[config.mk]
export PLATFORM = asap7
export DESIGN_NAME = d_branch_ctrl
export DESIGN_NICKNAME = d
export VERILOG_FILES = /design/src/rtl/d_branch_ctrl_pkg.sv /design/src/rtl/d_br_cmp.sv /design/src/rtl/d_branch_ctrl.sv
export SDC_FILE = /design/constraint.sdc
export NUM_CORES = 1
export LEC_CHECK = 0
export BUFFER_PORTS_ARGS = -buffer_cell BUFx2_ASAP7_75t_R
export CAP_MARGIN = 10
export CORE_MARGIN = 1.5
export CORE_UTILIZATION = 56
export CORNER = BC
export DETAILED_ROUTE_END_ITERATION = 12
export GPL_TIMING_DRIVEN = 0
export PLACE_DENSITY = 0.91
export SYNTH_ARGS = -nofsm -noshare
export SYNTH_HDL_FRONTEND = slang
export SYNTH_SLANG_ARGS = --single-unit
[constraint.sdc]
# times in ps, capacitances in fF
create_clock -name clk -period 335 [get_ports clk]
set_clock_uncertainty 5 [all_clocks]
set_input_delay 16.75 -clock clk [delete_from_list [all_inputs] [get_ports clk]]
set_output_delay 16.75 -clock clk [all_outputs]
set_load 5 [all_outputs]
[src/rtl/d_branch_ctrl_pkg.sv]
// Shared encodings and constants for the decode-stage branch controller.
// Branch kinds, FSM states and the counter width live here so NPC/hazard code can agree on them.
package d_branch_ctrl_pkg;

  localparam int CNT_W = 32;

  typedef enum logic [2:0] {
    BR_NONE = 3'd0,
    BR_BEQ  = 3'd1,
    BR_BNE  = 3'd2,
    BR_BLEZ = 3'd3,
    BR_BGTZ = 3'd4,
    BR_BLTZ = 3'd5,
    BR_BGEZ = 3'd6,
    BR_RSVD = 3'd7
  } br_type_e;

  typedef enum logic [1:0] {
    IDLE    = 2'd0,
    WAIT    = 2'd1,
    RESOLVE = 2'd2
  } state_e;

  // Reserved code 7 behaves exactly like BR_NONE.
  function automatic logic is_branch_type(input logic [2:0] t);
    return (t != BR_NONE) && (t != BR_RSVD);
  endfunction

  // Only the two-operand compares depend on rt.
  function automatic logic needs_rt(input logic [2:0] t);
    return (t == BR_BEQ) || (t == BR_BNE);
  endfunction

endpackage

[src/rtl/d_br_cmp.sv]
// Combinational D-stage operand comparator: equality tests and signed tests of rs against zero.
module d_br_cmp
  import d_branch_ctrl_pkg::*;
(
  input  logic [31:0] rd1,
  input  logic [31:0] rd2,
  input  logic [2:0]  br_type,
  output logic        taken
);

  logic signed [31:0] rs_s;
  logic               eq;
  logic               neg;
  logic               zero;

  always_comb begin
    rs_s  = rd1;
    eq    = (rd1 == rd2);
    neg   = (rs_s < 0);
    zero  = (rd1 == 32'd0);
    taken = 1'b0;
    case (br_type)
      BR_BEQ:  taken = eq;
      BR_BNE:  taken = !eq;
      BR_BLEZ: taken = neg || zero;
      BR_BGTZ: taken = !neg && !zero;
      BR_BLTZ: taken = neg;
      BR_BGEZ: taken = !neg;
      default: taken = 1'b0;
    endcase
  end

endmodule

[src/rtl/d_branch_ctrl.sv]
// Decode-stage branch resolution controller: waits for final forwarded operands, registers the
// compare outcome and target, pulses a one-cycle redirect to fetch, and counts branches/taken.
module d_branch_ctrl
  import d_branch_ctrl_pkg::*;
(
  input  logic             clk,
  input  logic             reset,
  input  logic             D_valid,
  input  logic [2:0]       D_br_type,
  input  logic [31:0]      D_RD1,
  input  logic [31:0]      D_RD2,
  input  logic             D_rs_ready,
  input  logic             D_rt_ready,
  input  logic [31:0]      D_pc,
  input  logic [15:0]      D_imm16,
  input  logic             D_flush,
  input  logic             cnt_clr,
  output logic             D_stall,
  output logic             D_redirect,
  output logic [31:0]      D_target,
  output logic [CNT_W-1:0] br_cnt,
  output logic [CNT_W-1:0] taken_cnt
);

  state_e      state;
  logic        taken_p0;
  logic        is_br_p0;
  logic        ready_p0;
  logic [31:0] target_p0;
  logic        inc;

  d_br_cmp u_cmp (
    .rd1     (D_RD1),
    .rd2     (D_RD2),
    .br_type (D_br_type),
    .taken   (taken_p0)
  );

  always_comb begin
    is_br_p0  = D_valid && is_branch_type(D_br_type);
    ready_p0  = D_rs_ready && (D_rt_ready || !needs_rt(D_br_type));
    target_p0 = D_pc + 32'd4 + {{14{D_imm16[15]}}, D_imm16, 2'b00};
    inc       = (state == RESOLVE) && !D_flush;
    // Gated by reset so the stall also drops the instant reset is applied.
    D_stall   = !reset && !D_flush &&
                (((state == IDLE) && is_br_p0) || (state == WAIT));
  end

  // Capture boundary: D-stage compare/target -> registered redirect stage
  always_ff @(posedge clk or posedge reset) begin
    if (reset) begin
      state      <= IDLE;
      D_redirect <= 1'b0;
      D_target   <= 32'd0;
      br_cnt     <= '0;
      taken_cnt  <= '0;
    end else begin
      D_redirect <= 1'b0;
      if (D_flush) begin
        state <= IDLE;
      end else begin
        case (state)
          IDLE, WAIT: begin
            if (!is_br_p0) begin
              state <= IDLE;
            end else if (ready_p0) begin
              D_redirect <= taken_p0;
              D_target   <= target_p0;
              state      <= RESOLVE;
            end else begin
              state <= WAIT;
            end
          end
          RESOLVE: state <= IDLE;
          default: state <= IDLE;
        endcase
      end

      if (cnt_clr) begin
        br_cnt    <= '0;
        taken_cnt <= '0;
      end else if (inc) begin
        br_cnt <= br_cnt + CNT_W'(1);
        if (D_redirect)
          taken_cnt <= taken_cnt + CNT_W'(1);
      end
    end
  end

endmodule

==> metrics.md, run 1 <==
| Metric | Value |
|---|---|
| Post-Synthesis Cells | `868` |
| Detailed Route WL | `2720 µm` |
| Setup CP Type | `reg -> reg` |
| 1st-iter DRT viols | `200` |
| Setup-failing EPs final | `0` |
| Clk sinks | `99` |
| M4 wire length | `~330 µm` |
| #FFs+latches synth | `99` |
| Top post-synthesis cells by area | `DFFASRHQNx1 (33%), XNOR2x2 (14%), AND2x2 (5.6%)` |
| P&R area growth vs syn | `24.5%` |
| WP data required | `369 ps` |
| CTS root buf | `BUFx4` |
| Max clock buf depth | `2` |
| Global route overflow | `0` |
| Die Wd | `17.2 µm` |
| Hold Vio Cnt, Final | `0` |
| Post-route DRC | `0` |
| Total GRT Usage | `10.8%` |
| Global-route wire length before repair | `4220 µm` |
| Critical-path maximum fanout | `8` |
| Tcrit/Tclk final | `roughly 99%` |
| H-tree levels | `3` |
| Area leader, netlist | `DFFASRHQNx1` |
| Synth cell types | `39` |
| Crit path DAT | `367 ps` |
| P_leak | `0.0820 µW` |
| Total number of vias | `approximately 9000` |
| Diodes inserted | `0` |
| Wire per inst | `between 2 and 2.5 µm` |
| DR pass1 iterations | `4` |
| IO Port Bufs | `214` |
| Post-synth top area share | `33.1%` |
| Max-slew violations | `0` |
| Hold Crit Class | `in -> reg` |
| Layout Nets | `1345` |
| Vias per inst | `6.90` |
| Post-route ant nets | `0` |
| Total power | `1180 µW` |
| DIE HEIGHT | `17.2 µm` |
| Die area | `297 µm²` |
| Initial core utilization | `56.9%` |
| CTS tree | `built` |
| Mapped Avg Cell Area | `0.131 µm²` |
| Worst setup EP type | `register` |
| GP Congestion | `0.589` |
| Run status | `finished clean` |
| Fin crit period | `between 300 and 400 ps` |
| F_max | `3.00 GHz` |
| VDD IR max | `approximately 0.0027 V` |
| TritonCTS Buffers | `9` |
| Power per cell area | `8330 nW/µm²` |
| Pre-CTS setup slack | `5.78 ps` |
| WL M2 | `between 800 and 900 µm` |
| Row cnt | `52` |
| I/O pins | `220` |
| Worst Setup Start Kind | `register` |
| FILL cells | `about 1000` |
| YS warnings | `1` |
| Final setup margin | `2.11 ps` |
| Largest net degree at the start of global routing | `31` |
| Worst-skew pair later-pin latency | `around 50 ps` |
| Vias in the first global route | `8546` |
| Slew HR | `77.7%` |
| Core area | `between 150 and 200 µm²` |
| HPWL Detailed | `roughly 2300 µm` |
| Worst-path clk slew | `23 ps` |
| Max Cap Viol | `0` |
| Seq/Total Area, Yosys | `33.1%` |
| Share of cells above drive strength 1 | `45.1%` |
| M3 wire length | `~1400 µm` |
| Mapped Area | `113 µm²` |
| Main synth FF type | `DFFASRHQNx1` |
| Worst-margin pin slew | `~71 ps` |
| Async S/R FF share, synth | `100%` |
## worst paths after layout
check	startpoint	end	slack, ps	depth (start not counted)
max in group asynchronous	reset	taken_cnt[15]	240	7
hold reg to reg	D_target[2]	D_target[2]	43	2
min in group asynchronous	reset	br_cnt[13]	10	5
setup / recovery	br_cnt[5]	br_cnt[31]	2	10
setup reg to reg	br_cnt[5]	br_cnt[31]	2	10
hold / removal	D_br_type[1]	D_redirect	3	4
## placed cells by master (no fill, tap or decap), types with 4 or more instances in the layout
master	count
AND2x2	73
AND3x1	58
AND4x1	25
AND5x1	6
AO21x1	49
AO221x1	5
AO32x1	6
AOI211x1	7
BUFx2	265
BUFx3	4
BUFx4	9
DFFASRHQNx1	99
INVx1	135
MAJx2	6
NAND2x1	36
NAND3x1	4
NOR2x1	18
OA211x2	12
OA21x2	30
OAI21x1	24
OR2x2	12
OR3x1	43
OR4x1	31
OR5x1	12
TIEHIx1	99
XNOR2x2	98
XOR2x2	25
## logic make-up (layout without fill, tap and decap cells)
kind of cell    count (synthesis)  in the layout  share of synthesized area (%)
flops                          99             99                           33.1
xor+xnor                      126            126                           17.8
compound gates                147            147                           14.3
fa+ha+maj                       9              9                           1.23
simple gates                  321            321                           26.3
buf+inv                       165            424                           7.18
other cells                     1             99                         0.0386
## synth_stat cells (2+ instances only)
| cell | number |
|---|---|
| AND2x2 | 73 |
| AND3x1 | 58 |
| AND4x1 | 25 |
| AND5x1 | 6 |
| AO21x1 | 49 |
| AO221x1 | 5 |
| AO22x1 | 3 |
| AO32x1 | 6 |
| AO33x2 | 2 |
| AOI211x1 | 7 |
| AOI21x1 | 2 |
| AOI22x1 | 3 |
| BUFx2 | 27 |
| DFFASRHQNx1 | 99 |
| FAx1 | 3 |
| INVx1 | 136 |
| MAJx2 | 6 |
| NAND2x1 | 36 |
| NAND3x1 | 4 |
| NOR2x1 | 18 |
| OA211x2 | 12 |
| OA21x2 | 30 |
| OA22x2 | 2 |
| OAI21x1 | 24 |
| OR2x2 | 12 |
| OR3x1 | 43 |
| OR4x1 | 31 |
| OR5x1 | 12 |
| XNOR2x1 | 3 |
| XNOR2x2 | 98 |
| XOR2x2 | 25 |
## stage by stage
stage	hold slack, ps	util (%)	setup TNS (ps)	std cells	cell area [µm²]
2_1_floorplan	6.33	-	0	966	118
3_3_place_gp	27.6	68.4	-45.3	1284	136
3_5_place_dp	27.6	68.9	0	1287	137
4_1_cts	0.724	70.7	0	1326	141
5_1_grt	1.02	70.9	-2.03	1329	141
6_report	3.32	70.9	0	1329	141
## critical path: stages (launching register included)
cell and delay, ps:
DFFASRHQNx1 55, OR4x1 30, OR3x1 28, OR5x1 34
BUFx3 19, OR4x2 39, OR3x1 26, BUFx6f 16
OR5x1 39, XNOR2x1 13, AND2x4 15
## repair_timing
item,4_1_cts,5_1_grt
endpoints found under the setup margin,0,1
resized for setup,0,0
hold buffers,23,0
hold endpoints to repair,30,0
setup buffers,0,3
## layout make-up
class	instances	area [µm²]	area share [%]
multi-input combinational	603	67.7	47.9
sequential	99	37.5	26.6
timing repair buffer	243	18.5	13.1
inverter	136	5.96	4.22
tie	99	4.33	3.06
tap	104	3.03	2.15
buffer	29	2.20	1.56
clock inverter	6	1.02	0.722
clock buffer	10	0.991	0.702
## sequential cells by signal, summed over array words and instances, names as in the netlist
register / flops
D_redirect: 1
taken_cnt: 32
br_cnt: 32
state: 2
D_target: 32
## power breakdown
part	total [µW]	switching, µW	internal (µW)
clock	249	166	83.1
sequential	369	15.9	353
combinational	558	287	272
## layer usage
layer	part of all wire, %	up-vias	global-route usage, %
M1	-	3518	-
M2	32	4809	22.8
M3	50	696	22.3
M4	12	145	3.36
M5	5.4	0	4.19
M6	0	0	0
M7	0	-	0
No activity file was read; power rests on OpenSTA's default activity.
==> inputs of run 2 (changes only) <==
Settings changed: CORE_UTILIZATION 56 to 45, PLACE_DENSITY 0.91 to 0.77.
==> metrics.md, run 2 (synthesis results as in run 1) <==
| Metric | Value |
|---|---|
| Layout Nets | `1347 (was 1345)` |
| Global-route wire length before repair | `4270 µm (was 4220 µm)` |
| TritonCTS Buffers | `9 (unchanged)` |
| Tcrit/Tclk final | `97.6% (was 99.4%)` |
| DR pass1 iterations | `4 (unchanged)` |
| Biggest regs | `D_target x32, br_cnt x32, taken_cnt x32 (unchanged)` |
| Die Wd | `18.9 µm (was 17.2 µm)` |
| Total power | `1190 µW (was 1180 µW)` |
| Max-slew violations | `0 (unchanged)` |
| # placed instances | `1299 (was 1287)` |
| M3 wire length | `1310 µm (was 1370 µm)` |
| Total GRT Usage | `9.01% (was 10.8%)` |
| Global route overflow | `0 (unchanged)` |
| Most frequent cells in the layout | `BUFx2 (265), INVx1 (135), DFFASRHQNx1 (99), TIEHIx1 (99), XNOR2x2 (98) (unchanged)` |
| Worst-margin pin slew | `81.8 ps (was 71.4 ps)` |
| Worst setup EP type | `register (unchanged)` |
| Max clock buf depth | `2 (unchanged)` |
| VDD IR max | `0.00241 V (was 0.00268 V)` |
| Diodes inserted | `0 (unchanged)` |
| DIE HEIGHT | `18.9 µm (was 17.2 µm)` |
| CTS tree | `built (unchanged)` |
| Non-Filler Instances | `1342 (was 1329)` |
| Area occupied by registers | `37.5 µm² (unchanged)` |
| CTS root buf | `BUFx4 (unchanged)` |
| Post-route DRC | `0 (unchanged)` |
| IO Port Bufs | `214 (unchanged)` |
| Most common cell after layout, fill and taps aside | `BUFx2 (unchanged)` |
| Hold Crit Class | `in -> reg (unchanged)` |
| Run status | `finished clean (unchanged)` |
| Critical-path maximum fanout | `8 (unchanged)` |
| HPWL Detailed | `2270 µm (about the same)` |
| Hold path depth | `4 (unchanged)` |
| Worst Setup Start Kind | `register (unchanged)` |
| Multi-input gate area | `67.7 µm² (unchanged)` |
| P&R area growth vs syn | `24.7% (was 24.5%)` |
| Setup-failing EPs final | `0 (unchanged)` |
| Die area | `356 µm² (was 297 µm²)` |
| FILL cells | `1317 (was 1011)` |
| M4 wire length | `295 µm (was 334 µm)` |
| 1st-iter DRT viols | `226 (was 200)` |
| Setup CP Type | `reg -> reg (unchanged)` |
| Post-route ant nets | `0 (unchanged)` |
| Placed cell area | `138 µm² (was 137 µm²)` |
| I/O pins | `220 (unchanged)` |
| Worst-skew pair later-pin latency | `51 ps (about the same)` |
| Max Cap Viol | `0 (unchanged)` |
| Slew HR | `74.4% (was 77.7%)` |
| Row cnt | `58 (was 52)` |
| Core area | `248 µm² (was 199 µm²)` |
| RSZ-0062 raised after global routing | `no` |
| GP Congestion | `0.580 (was 0.589)` |
| Crit path DAT | `359 ps (was 367 ps)` |
| Largest net degree at the start of global routing | `28 (was 31)` |
| Wire per inst | `2.04 µm (was 2.05 µm)` |
| WL M2 | `966 µm (was 864 µm)` |
| Fin crit period | `327 ps (was 333 ps)` |
| Initial core utilization | `45.8% (was 56.9%)` |
| Vias per inst | `6.76 (was 6.90)` |
| F_max | `3.06 GHz (was 3.00 GHz)` |
| Clk sinks | `99 (unchanged)` |
| Share of cells above drive strength 1 | `45.1% (about the same)` |
| Worst-path clk slew | `22 ps (was 23 ps)` |
| H-tree levels | `3 (unchanged)` |
| Total number of vias | `9067 (was 9168)` |
| Detailed Route WL | `2730 µm (was 2720 µm)` |
| WP data required | `367 ps (was 369 ps)` |
| Hold WS | `4.73 ps (was 3.32 ps)` |
| Vias in the first global route | `8626 (was 8546)` |
| P_leak | `0.0824 µW (was 0.0820 µW)` |
| Fin area | `142 µm² (was 141 µm²)` |
| Worst Reg-to-Reg Cells | `10 (unchanged)` |
| Fin util | `57.1% (was 70.9%)` |
| Hold Vio Cnt, Final | `0 (unchanged)` |
| Power per cell area | `8410 nW/µm² (was 8330 nW/µm²)` |
[run 2: stage by stage]
step	setup TNS, ps	worst slack [ps]
6_report	0	8.14
5_1_grt	0	4.85
4_1_cts	0	1.63
3_5_place_dp	0	4.51
3_3_place_gp	-54.2	-54.2
2_1_floorplan	0	16.6
[run 2: path summary, 6_finish.rpt]
path / endpoint / startpoint / slack [ps]
worst min-delay path: D_target[3] / D_imm16[0] / 5
worst max register to register: br_cnt[31] / br_cnt[4] / 8
min in group asynchronous: br_cnt[25] / reset / 12
max in group asynchronous: br_cnt[2] / reset / 232
worst max-delay path: br_cnt[31] / br_cnt[4] / 8
worst min register to register: D_target[2] / D_target[2] / 44
[run 2: repair_timing]
item,in CTS,in global routing
hold buffers,23,1
gates resized for setup,0,0
endpoints found under the setup margin,0,2
setup buffers,0,4
hold endpoints to repair,32,1
[run 2: final cells by class]
cell class / count / area share [%]
tie: 99 / 3.06
timing repair buffer: 245 / 13.2
multi-input combinational: 603 / 47.9
inverter: 136 / 4.21
sequential: 99 / 26.5
tap: 116 / 2.39
buffer: 29 / 1.56
clock inverter: 4 / 0.278
clock buffer: 11 / 0.937
[run 2: critical path, cell delays in order (launching register included)]
cell and delay [ps]:
DFFASRHQNx1 56, OR4x1 30, OR3x1 28, OR5x1 34, BUFx3 18, OR4x2 35, OR3x1 23, BUFx6f 16
OR5x1 39, XNOR2x1 12, AND2x4 15
[run 2: where the power goes]
part	total, µW	switching (µW)	internal [µW]
clock network	265	158	107
registers	369	15.9	353
logic	556	284	272
[run 2: per-layer routing]
| metal | vias to the layer above | track usage (%) | share of wire, % |
|---|---|---|---|
| M6 | 0 | 0 | 0 |
| M3 | 577 | 17.9 | 48 |
| M4 | 147 | 3.10 | 11 |
| M2 | 4821 | 19.4 | 35 |
| M7 | - | 0 | 0 |
| M5 | 0 | 3.69 | 5.9 |
| M1 | 3522 | - | - |
==> inputs of run 3 (changes only) <==
Settings changed: ABC_AREA from default to 1, PLACE_DENSITY 0.77 to 0.76.
==> metrics.md, run 3 <==
| Metric | Value |
|---|---|
| Max incr delay on CP | `41 ps (was 56 ps)` |
| H-tree levels | `3 (unchanged)` |
| FF-to-FF End | `taken_cnt[21] (was br_cnt[31])` |
| CTS root buf | `BUFx4 (unchanged)` |
| Worst Setup Start Kind | `register (unchanged)` |
| Seq/Total Area, Yosys | `27.1% (was 33.1%)` |
| Top post-synthesis cells by area | `DFFASRHQNx1 (27%), NOR2x1 (8.5%), NAND2x1 (8.4%) (was DFFASRHQNx1 (33%), XNOR2x2 (14%), AND2x2 (5.6%))` |
| Hold path depth | `5 (was 4)` |
| Global-route wire length before repair | `5090 µm (was 4270 µm)` |
| Power per cell area | `7810 nW/µm² (was 8410 nW/µm²)` |
| Async S/R FF share, synth | `100% (unchanged)` |
| Detailed Route WL | `3180 µm (was 2730 µm)` |
| Post-synth top area share | `27.1% (was 33.1%)` |
| Synth cell count leaders | `INVx1 (209), NOR2x1 (134), NAND2x1 (133), DFFASRHQNx1 (99), OAI21x1 (87) (was INVx1 (136), DFFASRHQNx1 (99), XNOR2x2 (98), AND2x2 (73), AND3x1 (58))` |
| WP data required | `367 ps (about the same)` |
| Setup CP Type | `reg -> reg (unchanged)` |
| Crit path DAT | `290 ps (was 359 ps)` |
| Die area | `422 µm² (was 356 µm²)` |
| Setup-failing EPs final | `0 (unchanged)` |
| Worst setup EP type | `register (unchanged)` |
| Total GRT Usage | `9.09% (was 9.01%)` |
| VDD IR max | `0.00301 V (was 0.00241 V)` |
| Post-route DRC | `0 (unchanged)` |
| Clk sinks | `99 (unchanged)` |
| Share of cells above drive strength 1 | `30.7% (was 45.1%)` |
| Layout Nets | `1636 (was 1347)` |
| 1st-iter DRT viols | `113 (was 226)` |
| CTS tree | `built (unchanged)` |
| # placed instances | `1611 (was 1299)` |
| Area leader, netlist | `DFFASRHQNx1 (unchanged)` |
| Mapped Area | `139 µm² (was 113 µm²)` |
| Slew HR | `66.7% (was 74.4%)` |
| I/O pins | `220 (unchanged)` |
| GP Congestion | `0.601 (was 0.580)` |
| Vias in the first global route | `10200 (was 8626)` |
| Hold Vio Cnt, Final | `0 (unchanged)` |
| Synth cell types | `35 (was 39)` |
| Setup Fix Bufs, Post-CTS | `0 (unchanged)` |
| Max clock buf depth | `2 (unchanged)` |
| Die Wd | `20.5 µm (was 18.9 µm)` |
| YS warnings | `1 (unchanged)` |
| Worst-margin pin slew | `107 ps (was 81.8 ps)` |
| DIE HEIGHT | `20.5 µm (was 18.9 µm)` |
| Comb pwr share | `51.1% (was 46.7%)` |
| Core area | `302 µm² (was 248 µm²)` |
| FILL cells | `1715 (was 1317)` |
| Main synth FF type | `DFFASRHQNx1 (unchanged)` |
| Mapped Avg Cell Area | `0.119 µm² (was 0.131 µm²)` |
| M4 wire length | `253 µm (was 295 µm)` |
| Global route overflow | `0 (unchanged)` |
| R2R Path Start | `state[1] (was br_cnt[4])` |
| TritonCTS Buffers | `9 (unchanged)` |
| Pre-CTS setup slack | `28.2 ps (was 4.51 ps)` |
| Run status | `finished clean (unchanged)` |
| Worst-path clk slew | `22 ps (about the same)` |
| Share of total power in the clock network | `18.9% (was 22.3%)` |
| Total number of vias | `10700 (was 9067)` |
| Worst Reg-to-Reg Cells | `11 (was 10)` |
| Final setup margin | `77.2 ps (was 8.14 ps)` |
| P_sw | `571 µW (was 458 µW)` |
| Most common cell after layout, fill and taps aside | `BUFx2 (unchanged)` |
| IO Port Bufs | `217 (was 214)` |
| Worst-skew pair later-pin latency | `50 ps (was 51 ps)` |
| Fin crit period | `258 ps (was 327 ps)` |
| Wire per inst | `1.94 µm (was 2.04 µm)` |
| End of the worst hold path | `br_cnt[30] (was D_target[3])` |
| HPWL Detailed | `2790 µm (was 2270 µm)` |
| P&R area growth vs syn | `19.7% (was 24.7%)` |
| Tcrit/Tclk final | `77.0% (was 97.6%)` |
| CP max stage cell | `DFFASRHQNx1 (unchanged)` |
| F_max | `3.88 GHz (was 3.06 GHz)` |
| Reg-to-reg slack, setup | `77 ps (was 8 ps)` |
| M3 wire length | `1660 µm (was 1310 µm)` |
| Post-Synthesis Cells | `1166 (was 868)` |
| Hold Crit Class | `in -> reg (unchanged)` |
| Seq pwr share | `29.9% (was 31.0%)` |
| RSZ-0062 raised after global routing | `no (unchanged)` |
| Fin util | `54.9% (was 57.1%)` |
| DR pass1 iterations | `4 (unchanged)` |
| Sw Share | `44.1% (was 38.4%)` |
| Post-route ant nets | `0 (unchanged)` |
| Max Cap Viol | `0 (unchanged)` |
| Initial core utilization | `45.8% (about the same)` |
| Row cnt | `64 (was 58)` |
| Internal Power | `724 µW (was 733 µW)` |
| P_leak | `0.0923 µW (was 0.0824 µW)` |
| Critical-path maximum fanout | `6 (was 8)` |
| Largest net degree at the start of global routing | `44 (was 28)` |
| Total power | `1300 µW (was 1190 µW)` |
| HP Start | `cnt_clr (was D_imm16[0])` |
| Max-slew violations | `0 (unchanged)` |
| Most frequent cells in the layout | `BUFx2 (249), INVx1 (208), NOR2x1 (134), NAND2x1 (133) (was BUFx2 (265), INVx1 (135), DFFASRHQNx1 (99), TIEHIx1 (99), XNOR2x2 (98))` |
| WL M2 | `1110 µm (was 966 µm)` |
| Most common cell in the netlist | `INVx1 (unchanged)` |
| Critical path cell sequence | `INVx1, AND3x1, NAND2x1, AND2x2, INVx1, AND3x1, NAND2x1, INVx1, AO21x1, NAND2x1, NOR2x1 (was OR4x1, OR3x1, OR5x1, BUFx3, OR4x2, OR3x1, BUFx6f, OR5x1, XNOR2x1, AND2x4)` |
| #FFs+latches synth | `99 (unchanged)` |
| Diodes inserted | `0 (unchanged)` |
| Biggest regs | `D_target x32, br_cnt x32, taken_cnt x32 (unchanged)` |
| Vias per inst | `6.54 (was 6.76)` |
| Non-Filler Instances | `1643 (was 1342)` |
run 3: cell types whose count changed in the layout (fill, tap and decap cells not counted), moves of 43 or more:
cell / change
INVx1: +73
XNOR2x2: -68
OAI21x1: +63
XOR2x2: +43
NOR2x1: +116
NAND2x1: +97
AOI21x1: +79
run 3: logic make-up after synthesis:
logic type                 after synthesis  synth area share (%)
xor gates and xnor gates               100                  11.6
DFF                                     99                  27.1
and+or+nand+nor                        466                  32.0
adders and majority gates                3                 0.442
other                                    1                0.0316
AOI/OAI and AO/OA                      262                  20.6
buffers and inverters                  235                  8.20
run 3: power by group through the flow:
stage | Sequential [µW] | Combinational, µW | Clock (µW)
floorplan | 393 | 516 | 0
global placement | 399 | 654 | 0
detailed placement | 398 | 663 | 0
CTS | 389 | 667 | 248
global route | 391 | 692 | 259
finish | 388 | 662 | 245
run 3: repair_timing:
item / CTS / global route
gates resized for setup: 0 / 0
endpoints found under the hold margin: 38 / 2
hold buffers: 15 / 2
run 3: metrics by stage:
step                      setup TNS, ps  cell area [µm²]  hold WS, ps
after floorplan                       0              143         22.9
after global routing                  0              166         1.94
after detailed placement              0              163         34.4
after global placement            -54.1              162         33.3
after CTS                             0              166        0.651
final                                 0              166         3.37
run 3: worst max-delay path, delay by kind of cell, from the launching register on:
kind	cells	cell delay (ps)
AO/OA/AOI/OAI	1	16
buffers and inverters	3	40
AND/OR/NAND/NOR	7	138
flip-flops	1	41
run 3: final cells by class:
type / instances / area [µm²] / area share [%]
Multi-Input combinational cell: 831 / 89.6 / 54.1
Sequential cell: 99 / 37.5 / 22.6
Timing Repair Buffer: 236 / 17.7 / 10.7
Inverter: 216 / 9.56 / 5.77
Tie cell: 99 / 4.33 / 2.61
Tap cell: 128 / 3.73 / 2.25
Buffer: 19 / 1.81 / 1.09
Clock buffer: 11 / 1.22 / 0.739
Clock inverter: 4 / 0.306 / 0.185
run 3: how the worst max path moves through the flow:
stage | start | end | cells past startpoint
finish | state[1] | taken_cnt[21] | 11
global route | state[1] | taken_cnt[21] | 11
CTS | state[1] | taken_cnt[21] | 11
detailed placement | D_pc[15] | D_target[29] | 13
global placement | reset | D_stall | 4
floorplan | reset | D_stall | 2
run 3: routing by layer:
metal	vias up	part of all wire [%]	GRT usage (%)
M1	4291	-	-
M6	0	0	0
M4	181	8.0	2.05
M2	5726	35	19.3
M7	-	0	0
M5	0	5.1	2.84
M3	551	52	19.8
